`config.mk`:
```
export PLATFORM = asap7
export DESIGN_NAME = score_renderer
export DESIGN_NICKNAME = d
export VERILOG_FILES = /design/src/rtl/score_pkg.sv /design/src/rtl/score_renderer.sv
export SDC_FILE = /design/constraint.sdc
export NUM_CORES = 1
export LEC_CHECK = 0
export CORE_ASPECT_RATIO = 1.4
export CORE_MARGIN = 2
export CORE_UTILIZATION = 50
export CORNER = BC
export CTS_CLUSTER_DIAMETER = 50
export DETAILED_ROUTE_END_ITERATION = 6
export DONT_BUFFER_PORTS = 1
export GPL_ROUTABILITY_DRIVEN = 0
export PLACE_DENSITY = 0.67
export SLEW_MARGIN = 10
export SYNTH_ARGS = -nofsm -noshare
export SYNTH_HDL_FRONTEND = slang
export SYNTH_SLANG_ARGS = --single-unit
```
`constraint.sdc`:
```
# times in ps, capacitances in fF
create_clock -name clk -period 220 [get_ports clk]
set_clock_uncertainty 5 [all_clocks]
set_input_delay 22 -clock clk [delete_from_list [all_inputs] [get_ports clk]]
set_output_delay 22 -clock clk [all_outputs]
set_load 2 [all_outputs]
```
`src/rtl/score_pkg.sv`:
```
// Shared constants and FSM state type for the score renderer.
//   GLYPH_W / GLYPH_H : glyph cell size in pixels (one ROM row = GLYPH_W bits)
//   state_e           : renderer FSM states
package score_pkg;

  localparam int unsigned GLYPH_W = 16;
  localparam int unsigned GLYPH_H = 16;

  typedef enum logic [1:0] {
    StIdle,
    StFetch,
    StWaitX,
    StDraw
  } state_e;

endpackage

```
`src/rtl/score_renderer.sv`:
```
// Scanline renderer for a BCD score field drawn with an external glyph ROM.
// The score is sampled once per frame. It is then rendered row by row. At
// each qualifying scanline the ROM rows of all digits are prefetched into a
// row buffer. The buffer is then shifted out as pixels across the field.
//
// Ports:
//   clk, rst_n        : system clock, async active-low reset
//   pix_en            : pixel-rate strobe
//   hcount, vcount    : current pixel column / row
//   line_start        : start-of-scanline pulse (horizontal blanking)
//   score_bcd         : BCD score, digit 0 (most significant) in top nibble
//   rom_digit/rom_line: glyph ROM address, zero outside prefetch
//   rom_data          : glyph ROM row, bit 15 = leftmost pixel
//   pixel_on          : registered score pixel
//   busy              : prefetching or drawing
module score_renderer
  import score_pkg::*;
#(
  parameter int unsigned DIGITS = 4,
  parameter int unsigned X0     = 16,
  parameter int unsigned Y0     = 8,
  parameter bit          LZB    = 1'b1
) (
  input  logic                clk,
  input  logic                rst_n,
  input  logic                pix_en,
  input  logic [9:0]          hcount,
  input  logic [9:0]          vcount,
  input  logic                line_start,
  input  logic [4*DIGITS-1:0] score_bcd,
  output logic [3:0]          rom_digit,
  output logic [3:0]          rom_line,
  input  logic [15:0]         rom_data,
  output logic                pixel_on,
  output logic                busy
);

  localparam int unsigned     IdxW    = (DIGITS > 1) ? $clog2(DIGITS) : 1;
  localparam logic [9:0]      XStart  = 10'(X0);
  localparam logic [9:0]      YFirst  = 10'(Y0);
  localparam logic [9:0]      YLast   = 10'(Y0 + GLYPH_H - 1);
  localparam logic [9:0]      DrawW   = 10'(GLYPH_W * DIGITS);
  localparam logic [IdxW-1:0] LastIdx = IdxW'(DIGITS - 1);

  state_e          state_q, state_d;
  logic [3:0]      frame_q [DIGITS];
  logic [3:0]      frame_d [DIGITS];
  logic [15:0]     slot_q  [DIGITS];
  logic [15:0]     slot_d  [DIGITS];
  logic [IdxW-1:0] idx_q, idx_d;
  logic [3:0]      line_q, line_d;
  logic            lead_zero_q, lead_zero_d;  // all digits fetched so far were 0
  logic            miss_q, miss_d;            // field start passed during prefetch
  logic            pixel_q, pixel_d;

  logic            in_window;
  logic            at_x0;
  logic            blank_slot;
  logic [9:0]      hoff;
  logic [IdxW-1:0] draw_sel;
  logic [3:0]      cur_digit;

  assign in_window = (vcount >= YFirst) && (vcount <= YLast);
  assign at_x0     = pix_en && (hcount == XStart);
  // Offset from the field start; values below X0 wrap high and read as out of field.
  assign hoff      = hcount - XStart;
  assign draw_sel  = hoff[4 +: IdxW];
  assign cur_digit = frame_q[idx_q];
  // The last digit is never blanked, so a zero score still shows "0".
  assign blank_slot = LZB && lead_zero_q && (cur_digit == 4'd0) && (idx_q != LastIdx);

  always_comb begin
    state_d     = state_q;
    frame_d     = frame_q;
    slot_d      = slot_q;
    idx_d       = idx_q;
    line_d      = line_q;
    lead_zero_d = lead_zero_q;
    miss_d      = miss_q;
    pixel_d     = pixel_q;
    rom_digit   = 4'd0;
    rom_line    = 4'd0;

    if (state_q == StFetch) begin
      rom_digit = cur_digit;
      rom_line  = line_q;
    end

    // line_start overrides any pixel progression in the same cycle.
    if (line_start) begin
      if (vcount == 10'd0) begin
        for (int i = 0; i < int'(DIGITS); i++) begin
          frame_d[i] = score_bcd[4*(int'(DIGITS)-1-i) +: 4];
        end
      end
      idx_d       = '0;
      line_d      = vcount[3:0] - YFirst[3:0];
      lead_zero_d = 1'b1;
      miss_d      = 1'b0;
      pixel_d     = 1'b0;
      state_d     = in_window ? StFetch : StIdle;
    end else begin
      unique case (state_q)
        StFetch: begin
          slot_d[idx_q] = blank_slot ? 16'h0000 : rom_data;
          lead_zero_d   = lead_zero_q && (cur_digit == 4'd0);
          idx_d         = idx_q + 1'b1;
          if (at_x0) miss_d = 1'b1;
          if (idx_q == LastIdx) state_d = (miss_q || at_x0) ? StIdle : StWaitX;
        end
        StWaitX: begin
          if (at_x0) begin
            state_d = StDraw;
            pixel_d = slot_q[0][GLYPH_W-1];
          end
        end
        StDraw: begin
          if (pix_en) begin
            if (hoff < DrawW) begin
              pixel_d = slot_q[draw_sel][~hoff[3:0]];
            end else begin
              pixel_d = 1'b0;
              state_d = StIdle;
            end
          end
        end
        default: begin
          pixel_d = 1'b0;
        end
      endcase
    end
  end

  always_ff @(posedge clk or negedge rst_n) begin
    if (!rst_n) begin
      state_q     <= StIdle;
      idx_q       <= '0;
      line_q      <= 4'd0;
      lead_zero_q <= 1'b1;
      miss_q      <= 1'b0;
      pixel_q     <= 1'b0;
      for (int i = 0; i < int'(DIGITS); i++) begin
        frame_q[i] <= 4'd0;
        slot_q[i]  <= 16'h0000;
      end
    end else begin
      state_q     <= state_d;
      idx_q       <= idx_d;
      line_q      <= line_d;
      lead_zero_q <= lead_zero_d;
      miss_q      <= miss_d;
      pixel_q     <= pixel_d;
      frame_q     <= frame_d;
      slot_q      <= slot_d;
    end
  end

  assign pixel_on = pixel_q;
  assign busy     = (state_q == StFetch) || (state_q == StDraw);

endmodule

```
Yosys cells after proc, flatten, opt, wreduce, memory -nomap -nowiden
Index checks and enable logic that the tools add are counted.

cells by class
  $add $sub $neg = 3
  order comparisons = 7
  eq/ne operators = 11
  mux-type cells = 34
  bitwise gates (word level) = 4
  reduce and logical (&&, ||, !) cells = 17

operators with widths
  operator                                                            count
  bitwise mux 64 bit                                                  1
  two-way mux 16 bit                                                  4
  binary-select mux 16 bit (select 2 bit)                             1
  demux 16 bit (select 2 bit)                                         1
  two-way mux 2 bit                                                   8
  two-way mux 4 bit                                                   4
  two-way mux 1 bit                                                   11
  == test 10 x 5 -> 1 bit, second input constant                      1
  greater-or-equal comparator 10 x 4 -> 1 bit, second input constant  1
  <= comparator 10 x 5 -> 1 bit, second input constant                1
  logical NOT 10 bit                                                  1
  < comparator 10 x 7 -> 1 bit, second input constant                 1
  subtractor 10 x 5 -> 10 bit, second input constant                  1
  != test 3 bit, second input constant                                3
  binary-select mux 4 bit (select 2 bit)                              1
  == test 2 bit, second input constant                                3
  greater-or-equal comparator 3 bit, second input constant            2
  inverter 2 -> 3 bit                                                 2
  one-hot mux 2 bit (3 select lines)                                  1
  AND reduction 2 bit                                                 3
  logical AND 1 bit                                                   5
  < comparator 4 x 5 -> 1 bit, second input constant                  1
  AND reduction 5 bit                                                 1
  binary-select mux 1 bit (select 4 bit)                              1
  14 further kinds                                                    17

word-level totals
  bits in registers = 91
  input port bits = 56
  output and inout bits = 10
  word-level logic and storage cells = 90

Logic depth before layout (Yosys ltp)
Gate-level depths: netlist of run 1.

  depth in word-level cells = 11
  mapped depth = 9
  depth with buffers taken out = 6

Least setup slack after synthesis of run 1
OpenSTA, ideal clock, no wires.

  path kind = register to register
  from = reg idx_q[0]
  to = reg slot_q[46] in the netlist's numbering
  setup time = 5.2 ps
  arrival = 214.0 ps
  data required time = 209.8 ps
  slack = -4.2 ps
  cell stages (with the launch flop) = 10
  path buffers = 3
  clock period less this slack = 224.2 ps
  cell sequence = DFFASRHQNx1 > BUFx6f > BUFx12f > NAND2x2 > OA211x2 > AO21x2 > OR5x2 > BUFx12f > AND2x4 > AO21x2

between the ends
  cells in the longest elaborated chain, start to end = 9
  elaborated cells between the ends (all ways) = 15
  classes of those cells = order compare: 2; eq/ne: 1; mux: 7; bitwise: 1; reduce/logical: 4

ends and longest elaborated chain
  what                                                  RTL line                                     RTL
  start: declaration                                    score_renderer.sv:50                         logic [IdxW-1:0] idx_q, idx_d;
  start signal: assignment                              score_renderer.sv:148                        idx_q <= idx_d;
  inverter 2 -> 3 bit                                   score_renderer.sv:68, score_renderer.sv:105
  binary-select mux 4 bit (select 2 bit)                score_renderer.sv:68                         assign cur_digit = frame_q[idx_q];
  two-way mux 4 bit (not written as such) (2 in a row)  score_renderer.sv:68
  logical NOT 4 bit                                     score_renderer.sv:70                         assign blank_slot = LZB && lead_zero_q && (cur_digit == 4'd0) && (idx_q != LastIdx);
  logical AND 1 bit (2 in a row)                        score_renderer.sv:70
  two-way mux 16 bit                                    score_renderer.sv:105                        slot_d[idx_q] = blank_slot ? 16'h0000 : rom_data;
  bitwise mux 64 bit (*)                                score_renderer.sv:105
  end signal: assignment                                score_renderer.sv:154                        slot_q <= slot_d;
  end: declaration                                      score_renderer.sv:48                         logic [15:0] slot_q [DIGITS];

Every way passes the cells marked *; elsewhere a longest branch is shown, timed or not. The select of a mux whose other input is x is not followed.
A chain may end at the register's enable or synchronous reset.

Final worst setup path of run 1
  from = reg idx_q[0]
  to = reg slot_q[41] in the netlist's numbering

The elaborated chain is that of the path after synthesis.

==> impl_metrics.env, run 1 <==
export IMPL_grt_start_max_net_pins=56
export IMPL_ctsLongestPathBuffers=2
export IMPL_rr_endpoint="slot_q[41]"
export IMPL_clkLatencyLatePin_ps=49
export IMPL_hold_depth=4
export IMPL_dp_cells=698
export IMPL_timing_critical_path_required_ps=259
export IMPL_globalRoute_busiestLayer="M2"
export IMPL_postCtsSetupBuffers=0
export IMPL_fraction_of_layout_cells_with_a_size_suffix_above_1_pct=37.08
export IMPL_regToRegSetupSlack_ps=-7
export IMPL_crit_reg2reg_launch="idx_q[0]"
export IMPL_most_frequent_cells_in_the_layout="111 x BUFx2_ASAP7_75t_R, 98 x NOR2x1_ASAP7_75t_R, 91 x DFFASRHQNx1_ASAP7_75t_R, 91 x TIEHIx1_ASAP7_75t_R, 60 x AO21x1_ASAP7_75t_R"
export IMPL_finish_net_count=771
export IMPL_ctsRootBufferMaster="BUFx4_ASAP7_75t_R"
export IMPL_clkSlewWorstSetupHoldPaths_ps=21
export IMPL_syn_area_um2=73.94
export IMPL_dp_hpwl_mm=1.066
export IMPL_routed_length_per_instance_um=1.955
export IMPL_cts_sinks=91
export IMPL_core_region_area_um2=143.3
export IMPL_fin_cells=824
export IMPL_synth_seq_area_share_pct=46.66
export IMPL_cp_cell_sequence="BUFx3, NAND2x1, OA211x2, AO21x1, OR5x2, BUFx6f, AND2x4, AO21x2"
export IMPL_maxSlewViolCount=0
export IMPL_max_clock_freq_ghz=4.410
export IMPL_drt_pass1_iter_count=4
export IMPL_groute_usage_overall_pct=7.498
export IMPL_rows=52
export IMPL_timing_critical_path_fanout_max=11
export IMPL_synthesis_instances=515
export IMPL_cpPeakStageDelay_ps=50
export IMPL_residual_drc_count=0
export IMPL_netlist_top_cell_by_area="DFFASRHQNx1_ASAP7_75t_R"
export IMPL_layout_min_cycle_time_ps=226.7
export IMPL_worstHoldStart="score_bcd[1]"
export IMPL_drt_initial_drc_count=144
export IMPL_layout_stage_area_growth_over_the_synthesis_result_pct=22.36
export IMPL_finalHoldViolations=0
export IMPL_regArea_um2=34.50
export IMPL_ys_seq_elements=91
export IMPL_vias=5388
export IMPL_timing_worst_slew_pin_value_ps=186.6
export IMPL_violations="negative setup slack"
export IMPL_first_pass_grt_wire_length_mm=2.624
export IMPL_grt_pass1_vias=5182
export IMPL_drv_max_cap_violation_count=0
export IMPL_worst_path_max_delay_cell="DFFASRHQNx1_ASAP7_75t_R"
export IMPL_design_portCount=66
export IMPL_cp_start_kind="flop"
export IMPL_layout_cells_most_common="BUFx2_ASAP7_75t_R"
export IMPL_cts_tree="done"
export IMPL_buffer_ports_inserted=0
export IMPL_globalRoutem4Util_pct=1.956
export IMPL_post_place_worst_slack_ps=-2.509
export IMPL_worst_r2r_cell_count=8
export IMPL_synthDominantCellAreaShare_pct=46.66
export IMPL_cellPowerDensity_nw_per_um2=13540
export IMPL_grt_m2_usage_pct=16.31
export IMPL_post_route_worst_setup_slack_ps=-6.735
export IMPL_die_h_um=18.39
export IMPL_synth_distinct_cells=37
export IMPL_result_of_the_run="finished, violations left"
export IMPL_p_leak_uw=0.05324
export IMPL_antenna_violating_nets_post_route=0
export IMPL_die_extent_in_x_um=14.28
export IMPL_yosys_warnings=1
export IMPL_share_of_synthesized_registers_carrying_an_async_set_or_reset_pct=100.0
export IMPL_floorplan_initialDensity_pct=51.60
export IMPL_drt_vias_per_instance=6.539
export IMPL_post_route_util_pct=63.14
export IMPL_postRouteWirelength_mm=1.611
export IMPL_grt_m3_use_pct=15.87
export IMPL_hp_class="in -> reg"
export IMPL_multiInputGateArea_um2=34.86
export IMPL_max_slew_margin_pct=41.69
export IMPL_grt_overflow_total=0
export IMPL_timing_hold_worst_endpoint="frame_q[1]"
export IMPL_synth_top_flop_cell="DFFASRHQNx1_ASAP7_75t_R"
export IMPL_final_setup_viol_count=68
export IMPL_cts_buffers=9
export IMPL_end_kind="flop"
export IMPL_cp_arrival_ps=266
export IMPL_synth_area_top_cells="DFFASRHQNx1_ASAP7_75t_R 47%, NOR2x1_ASAP7_75t_R 12%, AO21x1_ASAP7_75t_R 7.1%"
export IMPL_criticalPathCategory="reg -> reg"
export IMPL_fillers=768
export IMPL_diodes=0
export IMPL_die_area_um2=262.5
export IMPL_peakVddDrop_v=0.004086
export IMPL_layout_worst_path_cycle_share_pct=103.1
export IMPL_setup_repair_after_global_routing_missed_its_margin="true"
export IMPL_ctsHtreeMaxLevel=3
export IMPL_syn_area_per_cell_um2=0.1436
-- sequential cells by signal (all words and copies together), names as in the netlist --
name,count
state_q,2
miss_q,1
pixel_on,1
line_q,4
idx_q,2
slot_q,64
frame_q,16
lead_zero_q,1
-- worst max-delay path by stage --
stage	startpoint	endpoint	slack [ps]
after CTS	idx_q[0]	slot_q[33]	-7
after global routing	idx_q[0]	slot_q[43]	-13
after global placement	idx_q[0]	slot_q[49]	-0.5
after floorplan	idx_q[0]	slot_q[46]	-4
after detailed placement	idx_q[0]	slot_q[49]	-3
final	idx_q[0]	slot_q[41]	-7
-- where the power goes --
part	internal (uW)	switching (uW)	total (uW)	leakage [uW]
clock network	168	213	381	0.00133
registers	578	32.4	610	0.0116
logic	130	103	234	0.0403
-- through the flow --
step | setup TNS, ps | instance area, um2 | hold slack [ps] | total power, uW
finish | -353.1 | 90.47 | 2.551 | 1225
global route | -729.5 | 90.47 | 0.4852 | 1263
CTS | -306.9 | 90.10 | 0.1637 | 1226
detailed placement | -46.23 | 80.39 | 7.965 | 800.9
global placement | -2.155 | 80.39 | 8.221 | 797.9
floorplan | -155.1 | 77.87 | -8.792 | 794.1
-- logic make-up (layout without fill, tap and decap cells) --
kind of cell              count (synthesis)  count (layout)  share of synthesized area (%)
other                                     1              91                        0.05916
AOI/OAI and AO/OA                       155             155                          22.34
and+or+nand+nor                         190             190                          23.84
DFF                                      91              91                          46.66
buffers and inverters                    75             190                          6.448
xor gates and xnor gates                  3               3                         0.6508
-- worst max-delay path: cells and delay by family (launching register included) --
| kind | cells | cell delay [ps] |
|---|---|---|
| AOI/OAI and AO/OA | 3 | 60 |
| buffers and inverters | 2 | 38 |
| DFF | 1 | 50 |
| and+or+nand+nor | 3 | 65 |
-- routing by layer --
metal	vias up	wire length, um
M1	2044	-
M2	2975	580
M3	316	827
M4	53	144
M5	0	58
M6	0	0
M7	-	0
-- layout make-up --
| cell class | instances | area share, % |
|---|---|---|
| clock buffers | 13 | 1.628 |
| clock inverters | 3 | 0.2740 |
| inverters | 43 | 2.095 |
| multi-input cells | 348 | 38.53 |
| flip-flops and latches | 91 | 38.13 |
| well taps | 104 | 3.352 |
| tie cells | 91 | 4.400 |
| repair buffers | 131 | 11.59 |
-- repair_timing --
action                                 in CTS  in global routing
setup endpoints to repair                  68                 68
endpoints found under the hold margin     180                  5
hold buffers                              105                  5
pin swaps                                   0                  2
-- cell usage after synthesis (2+ instances only) --
library cell,instances
OA21x2_ASAP7_75t_R,6
INVx1_ASAP7_75t_R,42
OA31x2_ASAP7_75t_R,2
AND4x2_ASAP7_75t_R,2
AND3x1_ASAP7_75t_R,11
BUFx2_ASAP7_75t_R,27
OA211x2_ASAP7_75t_R,23
AO21x1_ASAP7_75t_R,60
AOI221x1_ASAP7_75t_R,2
OR2x2_ASAP7_75t_R,6
AND2x4_ASAP7_75t_R,10
OA33x2_ASAP7_75t_R,3
DFFASRHQNx1_ASAP7_75t_R,91
OR3x1_ASAP7_75t_R,4
BUFx12f_ASAP7_75t_R,2
OA222x2_ASAP7_75t_R,4
NAND2x1_ASAP7_75t_R,28
AO21x2_ASAP7_75t_R,41
AND2x2_ASAP7_75t_R,15
BUFx6f_ASAP7_75t_R,2
OR5x1_ASAP7_75t_R,2
AOI21x1_ASAP7_75t_R,2
OR4x1_ASAP7_75t_R,8
XNOR2x2_ASAP7_75t_R,2
NOR2x1_ASAP7_75t_R,98
OAI21x1_ASAP7_75t_R,9
AO221x1_ASAP7_75t_R,2
AND5x1_ASAP7_75t_R,2
Power figures use the tool's default switching activity.
==> inputs of run 2 (changes only) <==
Settings changed: SKIP_CTS_REPAIR_TIMING set to 1.
==> impl_metrics.env, run 2 (synthesis gave the netlist of run 1 again) <==
export IMPL_result_of_the_run="finished, violations left"
export IMPL_violations="negative setup slack"
export IMPL_cts_tree="done"
export IMPL_setup_tns_final_ps=-400.1
export IMPL_comb_pwr_share_pct=19.3
export IMPL_hold_depth=4
export IMPL_drv_max_cap_violation_count=0
export IMPL_grt_pass1_vias=4696
export IMPL_layout_min_cycle_time_ps=227.7
export IMPL_drt_initial_drc_count=110
export IMPL_cellInternalPower_uw=878.1
export IMPL_grt_overflow_total=0
export IMPL_vias=5467
export IMPL_final_design_area_no_fill_um2=90.91
export IMPL_p_leak_uw=0.05349
export IMPL_ctsHtreeMaxLevel=3
export IMPL_layout_cells_most_common="BUFx2_ASAP7_75t_R"
export IMPL_worst_r2r_cell_count=8
export IMPL_largest_register_ff_count=64
export IMPL_max_slew_margin_pct=46.52
export IMPL_core_region_area_um2=143.3
export IMPL_rr_endpoint="slot_q[42]"
export IMPL_timing_worst_slew_pin_value_ps=171.2
export IMPL_final_setup_viol_count=68
export IMPL_routed_wl_m4_um=153
export IMPL_placed_area_um2=80.39
export IMPL_antenna_violating_nets_post_route=0
export IMPL_cp_arrival_ps=267
export IMPL_timing_hold_worst_endpoint="frame_q[15]"
export IMPL_clkLatencyLatePin_ps=49
export IMPL_ctsLongestPathBuffers=2
export IMPL_largest_register="slot_q"
export IMPL_clkSlewWorstSetupHoldPaths_ps=21
export IMPL_layout_stage_area_growth_over_the_synthesis_result_pct=22.95
export IMPL_cp_start_kind="flop"
export IMPL_switching_power_summed_over_all_nets_uw=352.1
export IMPL_peakVddDrop_v=0.004070
export IMPL_drt_vias_per_instance=6.587
export IMPL_cts_buffers=9
export IMPL_dr_max_layer_used="M5"
export IMPL_criticalPathCategory="reg -> reg"
export IMPL_worstHoldStart="score_bcd[15]"
export IMPL_diodes=0
export IMPL_cp_cell_sequence="BUFx3, NAND2x1, OA211x2, AO21x1, OR5x2, BUFx6f, AND2x4, AO21x2"
export IMPL_maxSlewViolCount=0
export IMPL_groute_usage_overall_pct=6.963
export IMPL_worst_path_max_delay_cell="DFFASRHQNx1_ASAP7_75t_R"
export IMPL_floorplan_initialDensity_pct=51.60
export IMPL_critical_path_n_buffers_inverters=2
export IMPL_m3_length_um=850
export IMPL_die_area_um2=262.5
export IMPL_finalHoldViolations=0
export IMPL_layout_worst_path_cycle_share_pct=103.5
export IMPL_post_route_worst_setup_slack_ps=-7.670
export IMPL_fraction_of_layout_cells_with_a_size_suffix_above_1_pct=37.60
export IMPL_regToRegSetupSlack_ps=-8
export IMPL_drt_pass1_iter_count=4
export IMPL_cpPeakStageDelay_ps=51
export IMPL_end_kind="flop"
export IMPL_timing_critical_path_required_ps=260
export IMPL_routed_length_per_instance_um=1.973
export IMPL_drt_m2_wl_um=581
export IMPL_top_regs="slot_q: 64 flops, frame_q: 16 flops, line_q: 4 flops"
export IMPL_critical_path_top_delay_family="simple AND/OR/NAND/NOR gates"
export IMPL_power_share_clock_pct=31.2
export IMPL_die_extent_in_x_um=14.28
export IMPL_first_pass_grt_wire_length_mm=2.412
export IMPL_most_frequent_cells_in_the_layout="117 x BUFx2_ASAP7_75t_R, 98 x NOR2x1_ASAP7_75t_R, 91 x DFFASRHQNx1_ASAP7_75t_R, 91 x TIEHIx1_ASAP7_75t_R, 60 x AO21x1_ASAP7_75t_R"
export IMPL_max_clock_freq_ghz=4.392
export IMPL_post_place_worst_slack_ps=-2.509
export IMPL_holdWs_ps=1.904
export IMPL_rows=52
export IMPL_setup_repair_after_global_routing_missed_its_margin="true"
export IMPL_crit_reg2reg_launch="idx_q[0]"
export IMPL_postRouteWirelength_mm=1.638
export IMPL_finalPower_uw=1230
export IMPL_cts_sinks=91
export IMPL_buffer_ports_inserted=0
export IMPL_cellPowerDensity_nw_per_um2=13530
export IMPL_die_h_um=18.39
export IMPL_timing_critical_path_fanout_max=11
export IMPL_dp_hpwl_mm=1.066
export IMPL_sw_frac_of_total_pct=28.62
export IMPL_hp_class="in -> reg"
export IMPL_power_sequential_fraction_pct=49.6
export IMPL_residual_drc_count=0
export IMPL_grt_start_max_net_pins=92
export IMPL_finish_net_count=777
export IMPL_design_portCount=66
export IMPL_ctsRootBufferMaster="BUFx4_ASAP7_75t_R"
run 2: worst max path at each step:
stage | from | end | cells past startpoint
CTS | idx_q[0] | rom_digit[1] | 6
floorplan | idx_q[0] | slot_q[46] | 9
global placement | idx_q[0] | slot_q[49] | 8
detailed placement | idx_q[0] | slot_q[49] | 8
finish | idx_q[0] | slot_q[42] | 8
global route | idx_q[0] | slot_q[43] | 8
run 2: routing by layer:
layer  up-vias  track usage [%]
M1        2056                -
M7           -                0
M3         339            14.12
M5           0            2.494
M6           0                0
M4          50            2.603
M2        3022            14.78
run 2: layout make-up:
class	instances	area (um2)
tie	91	3.980
multi-input combinational	348	34.86
sequential	91	34.50
tap	104	3.033
clock buffer	13	1.473
clock inverter	3	0.2479
timing repair buffer	137	10.92
fill	755	52.39
inverter	43	1.895
run 2: power by group through the flow:
stage,Clock [uW],Sequential [uW],Combinational [uW]
after detailed placement,0,626,175
after global placement,0,625,173
after CTS,385,609,176
after floorplan,0,619,175
after global routing,405,612,248
final,383,610,237
run 2: tightest hold or removal path, stage by stage:
cell and delay [ps]:
BUFx2_ASAP7_75t_R 10, BUFx2_ASAP7_75t_R 12, AO21x1_ASAP7_75t_R 14, BUFx2_ASAP7_75t_R 12
run 2: metrics by stage:
| step | std cells | utilization, % |
|---|---|---|
| finish | 830 | 63.44 |
| global route | 830 | 63.44 |
| CTS | 714 | 57.31 |
| detailed placement | 698 | 56.11 |
| global placement | 698 | 56.11 |
| floorplan | 605 | - |
==> inputs of run 3 (changes only) <==
Settings changed: PLACE_DENSITY 0.67 to 0.65, SLEW_MARGIN 10 to 20, TNS_END_PERCENT set to 5.
Clock period 220 ps to 210 ps, I/O delays scaled along.
==> impl_metrics.env, run 3 (synthesis gave the netlist of run 1 again) <==
export IMPL_end_kind="flop"
export IMPL_die_extent_in_x_um=14.28
export IMPL_clkLatencyLatePin_ps=50
export IMPL_cellPowerDensity_nw_per_um2=14300
export IMPL_holdWs_ps=-18.13
export IMPL_residual_drc_count=0
export IMPL_p_leak_uw=0.05542
export IMPL_ctsHtreeMaxLevel=3
export IMPL_drv_max_cap_violation_count=0
export IMPL_finish_net_count=796
export IMPL_timing_worst_slew_pin_value_ps=158.8
export IMPL_die_h_um=18.39
export IMPL_drt_initial_drc_count=129
export IMPL_cts_tree="done"
export IMPL_layout_stage_area_growth_over_the_synthesis_result_pct=25.77
export IMPL_vias=5511
export IMPL_post_route_worst_setup_slack_ps=-16.09
export IMPL_setup_repair_after_global_routing_missed_its_margin="true"
export IMPL_drt_vias_per_instance=6.491
export IMPL_ctsRootBufferMaster="BUFx4_ASAP7_75t_R"
export IMPL_cp_arrival_ps=267
export IMPL_drt_pass1_iter_count=4
export IMPL_max_clock_freq_ghz=4.423
export IMPL_dp_hpwl_mm=1.131
export IMPL_finalPower_uw=1330
export IMPL_top_regs="slot_q: 64 flops, frame_q: 16 flops, line_q: 4 flops"
export IMPL_most_frequent_cells_in_the_layout="123 x BUFx2_ASAP7_75t_R, 98 x NOR2x1_ASAP7_75t_R, 91 x DFFASRHQNx1_ASAP7_75t_R, 91 x TIEHIx1_ASAP7_75t_R, 60 x AO21x1_ASAP7_75t_R"
export IMPL_result_of_the_run="finished, violations left"
export IMPL_layout_worst_path_cycle_share_pct=107.7
export IMPL_floorplan_initialDensity_pct=51.60
export IMPL_groute_usage_overall_pct=7.120
export IMPL_grt_start_max_net_pins=92
export IMPL_final_setup_viol_count=68
export IMPL_cts_sinks=91
export IMPL_worstHoldStart="rom_data[2]"
export IMPL_first_pass_grt_wire_length_mm=2.428
export IMPL_post_route_util_pct=64.90
export IMPL_ctsLongestPathBuffers=2
export IMPL_postRouteWirelength_mm=1.670
export IMPL_design_portCount=66
export IMPL_fraction_of_layout_cells_with_a_size_suffix_above_1_pct=39.33
export IMPL_crit_reg2reg_launch="idx_q[0]"
export IMPL_timing_critical_path_fanout_max=6
export IMPL_grt_overflow_total=0
export IMPL_maxSlewViolCount=0
export IMPL_diodes=0
export IMPL_clkSlewWorstSetupHoldPaths_ps=22
export IMPL_hp_class="in -> reg"
export IMPL_grt_pass1_vias=4692
export IMPL_cts_buffers=9
export IMPL_post_place_worst_slack_ps=-10.70
export IMPL_antenna_violating_nets_post_route=0
export IMPL_finalHoldViolations=4
export IMPL_criticalPathCategory="reg -> reg"
export IMPL_rows=52
export IMPL_peakVddDrop_v=0.004805
export IMPL_buffer_ports_inserted=0
export IMPL_die_area_um2=262.5
export IMPL_max_slew_margin_pct=50.37
export IMPL_violations="negative hold slack, negative setup slack"
export IMPL_largest_register="slot_q"
export IMPL_cp_start_kind="flop"
export IMPL_routed_length_per_instance_um=1.967
export IMPL_regToRegSetupSlack_ps=-16
export IMPL_layout_cells_most_common="BUFx2_ASAP7_75t_R"
export IMPL_largest_register_ff_count=64
export IMPL_layout_min_cycle_time_ps=226.1
export IMPL_timing_critical_path_required_ps=250
export IMPL_setup_worst_path_start="idx_q[0]"
export IMPL_core_region_area_um2=143.3
[run 3: power by group]
part | internal, uW | total [uW] | switching, uW | leakage [uW]
registers | 605 | 635 | 30.8 | 0.0116
logic | 147 | 263 | 116 | 0.0423
clock network | 185 | 431 | 246 | 0.00151
total | 937 | 1330 | 393 | 0.0554
[run 3: critical path, stage by stage (launching register included)]
cell                     delay [ps]
DFFASRHQNx1_ASAP7_75t_R          48
BUFx3_ASAP7_75t_R                20
NAND2x1_ASAP7_75t_R               6
OA211x2_ASAP7_75t_R              25
AO21x1_ASAP7_75t_R               18
OR5x2_ASAP7_75t_R                44
BUFx6f_ASAP7_75t_R               18
AND2x4_ASAP7_75t_R               17
AO21x2_ASAP7_75t_R               17
[run 3: routing by layer]
metal / global-route usage (%) / routed length [um] / share of wire [%] / up-vias
M5: 2.825 / 59 / 3.5 / 0
M4: 3.426 / 208 / 12 / 47
M3: 14.44 / 839 / 50 / 338
M7: 0 / 0 / 0 / -
M1: - / - / - / 2094
M6: 0 / 0 / 0 / 0
M2: 14.18 / 563 / 34 / 3032
[run 3: cell type report]
class	count	area, um2
multi-input combinational	348	34.98
inverter	43	1.910
tap	104	3.033
clock inverter	5	0.6853
clock buffer	11	1.385
timing repair buffer	156	12.52
sequential	91	34.50
fill	738	50.30
tie	91	3.980
[run 3: final timing paths]
kind	to	cells past startpoint
setup / recovery	slot_q[57]	8
hold / removal	slot_q[2]	2
setup reg to reg	slot_q[57]	8
hold reg to reg	lead_zero_q	2
max in group asynchronous	lead_zero_q	4
min in group asynchronous	slot_q[1]	4
[run 3: stage by stage]
stage               setup TNS, ps  cells  area [um2]  hold WS (ps)
finish                     -911.8    849       92.99        -18.13
global route                -1237    849       92.99        -20.76
CTS                        -831.7    725       83.49        -52.66
detailed placement         -528.0    709       81.41         6.955
global placement           -430.9    709       81.41         6.969
floorplan                  -565.7    605       77.87        -9.792
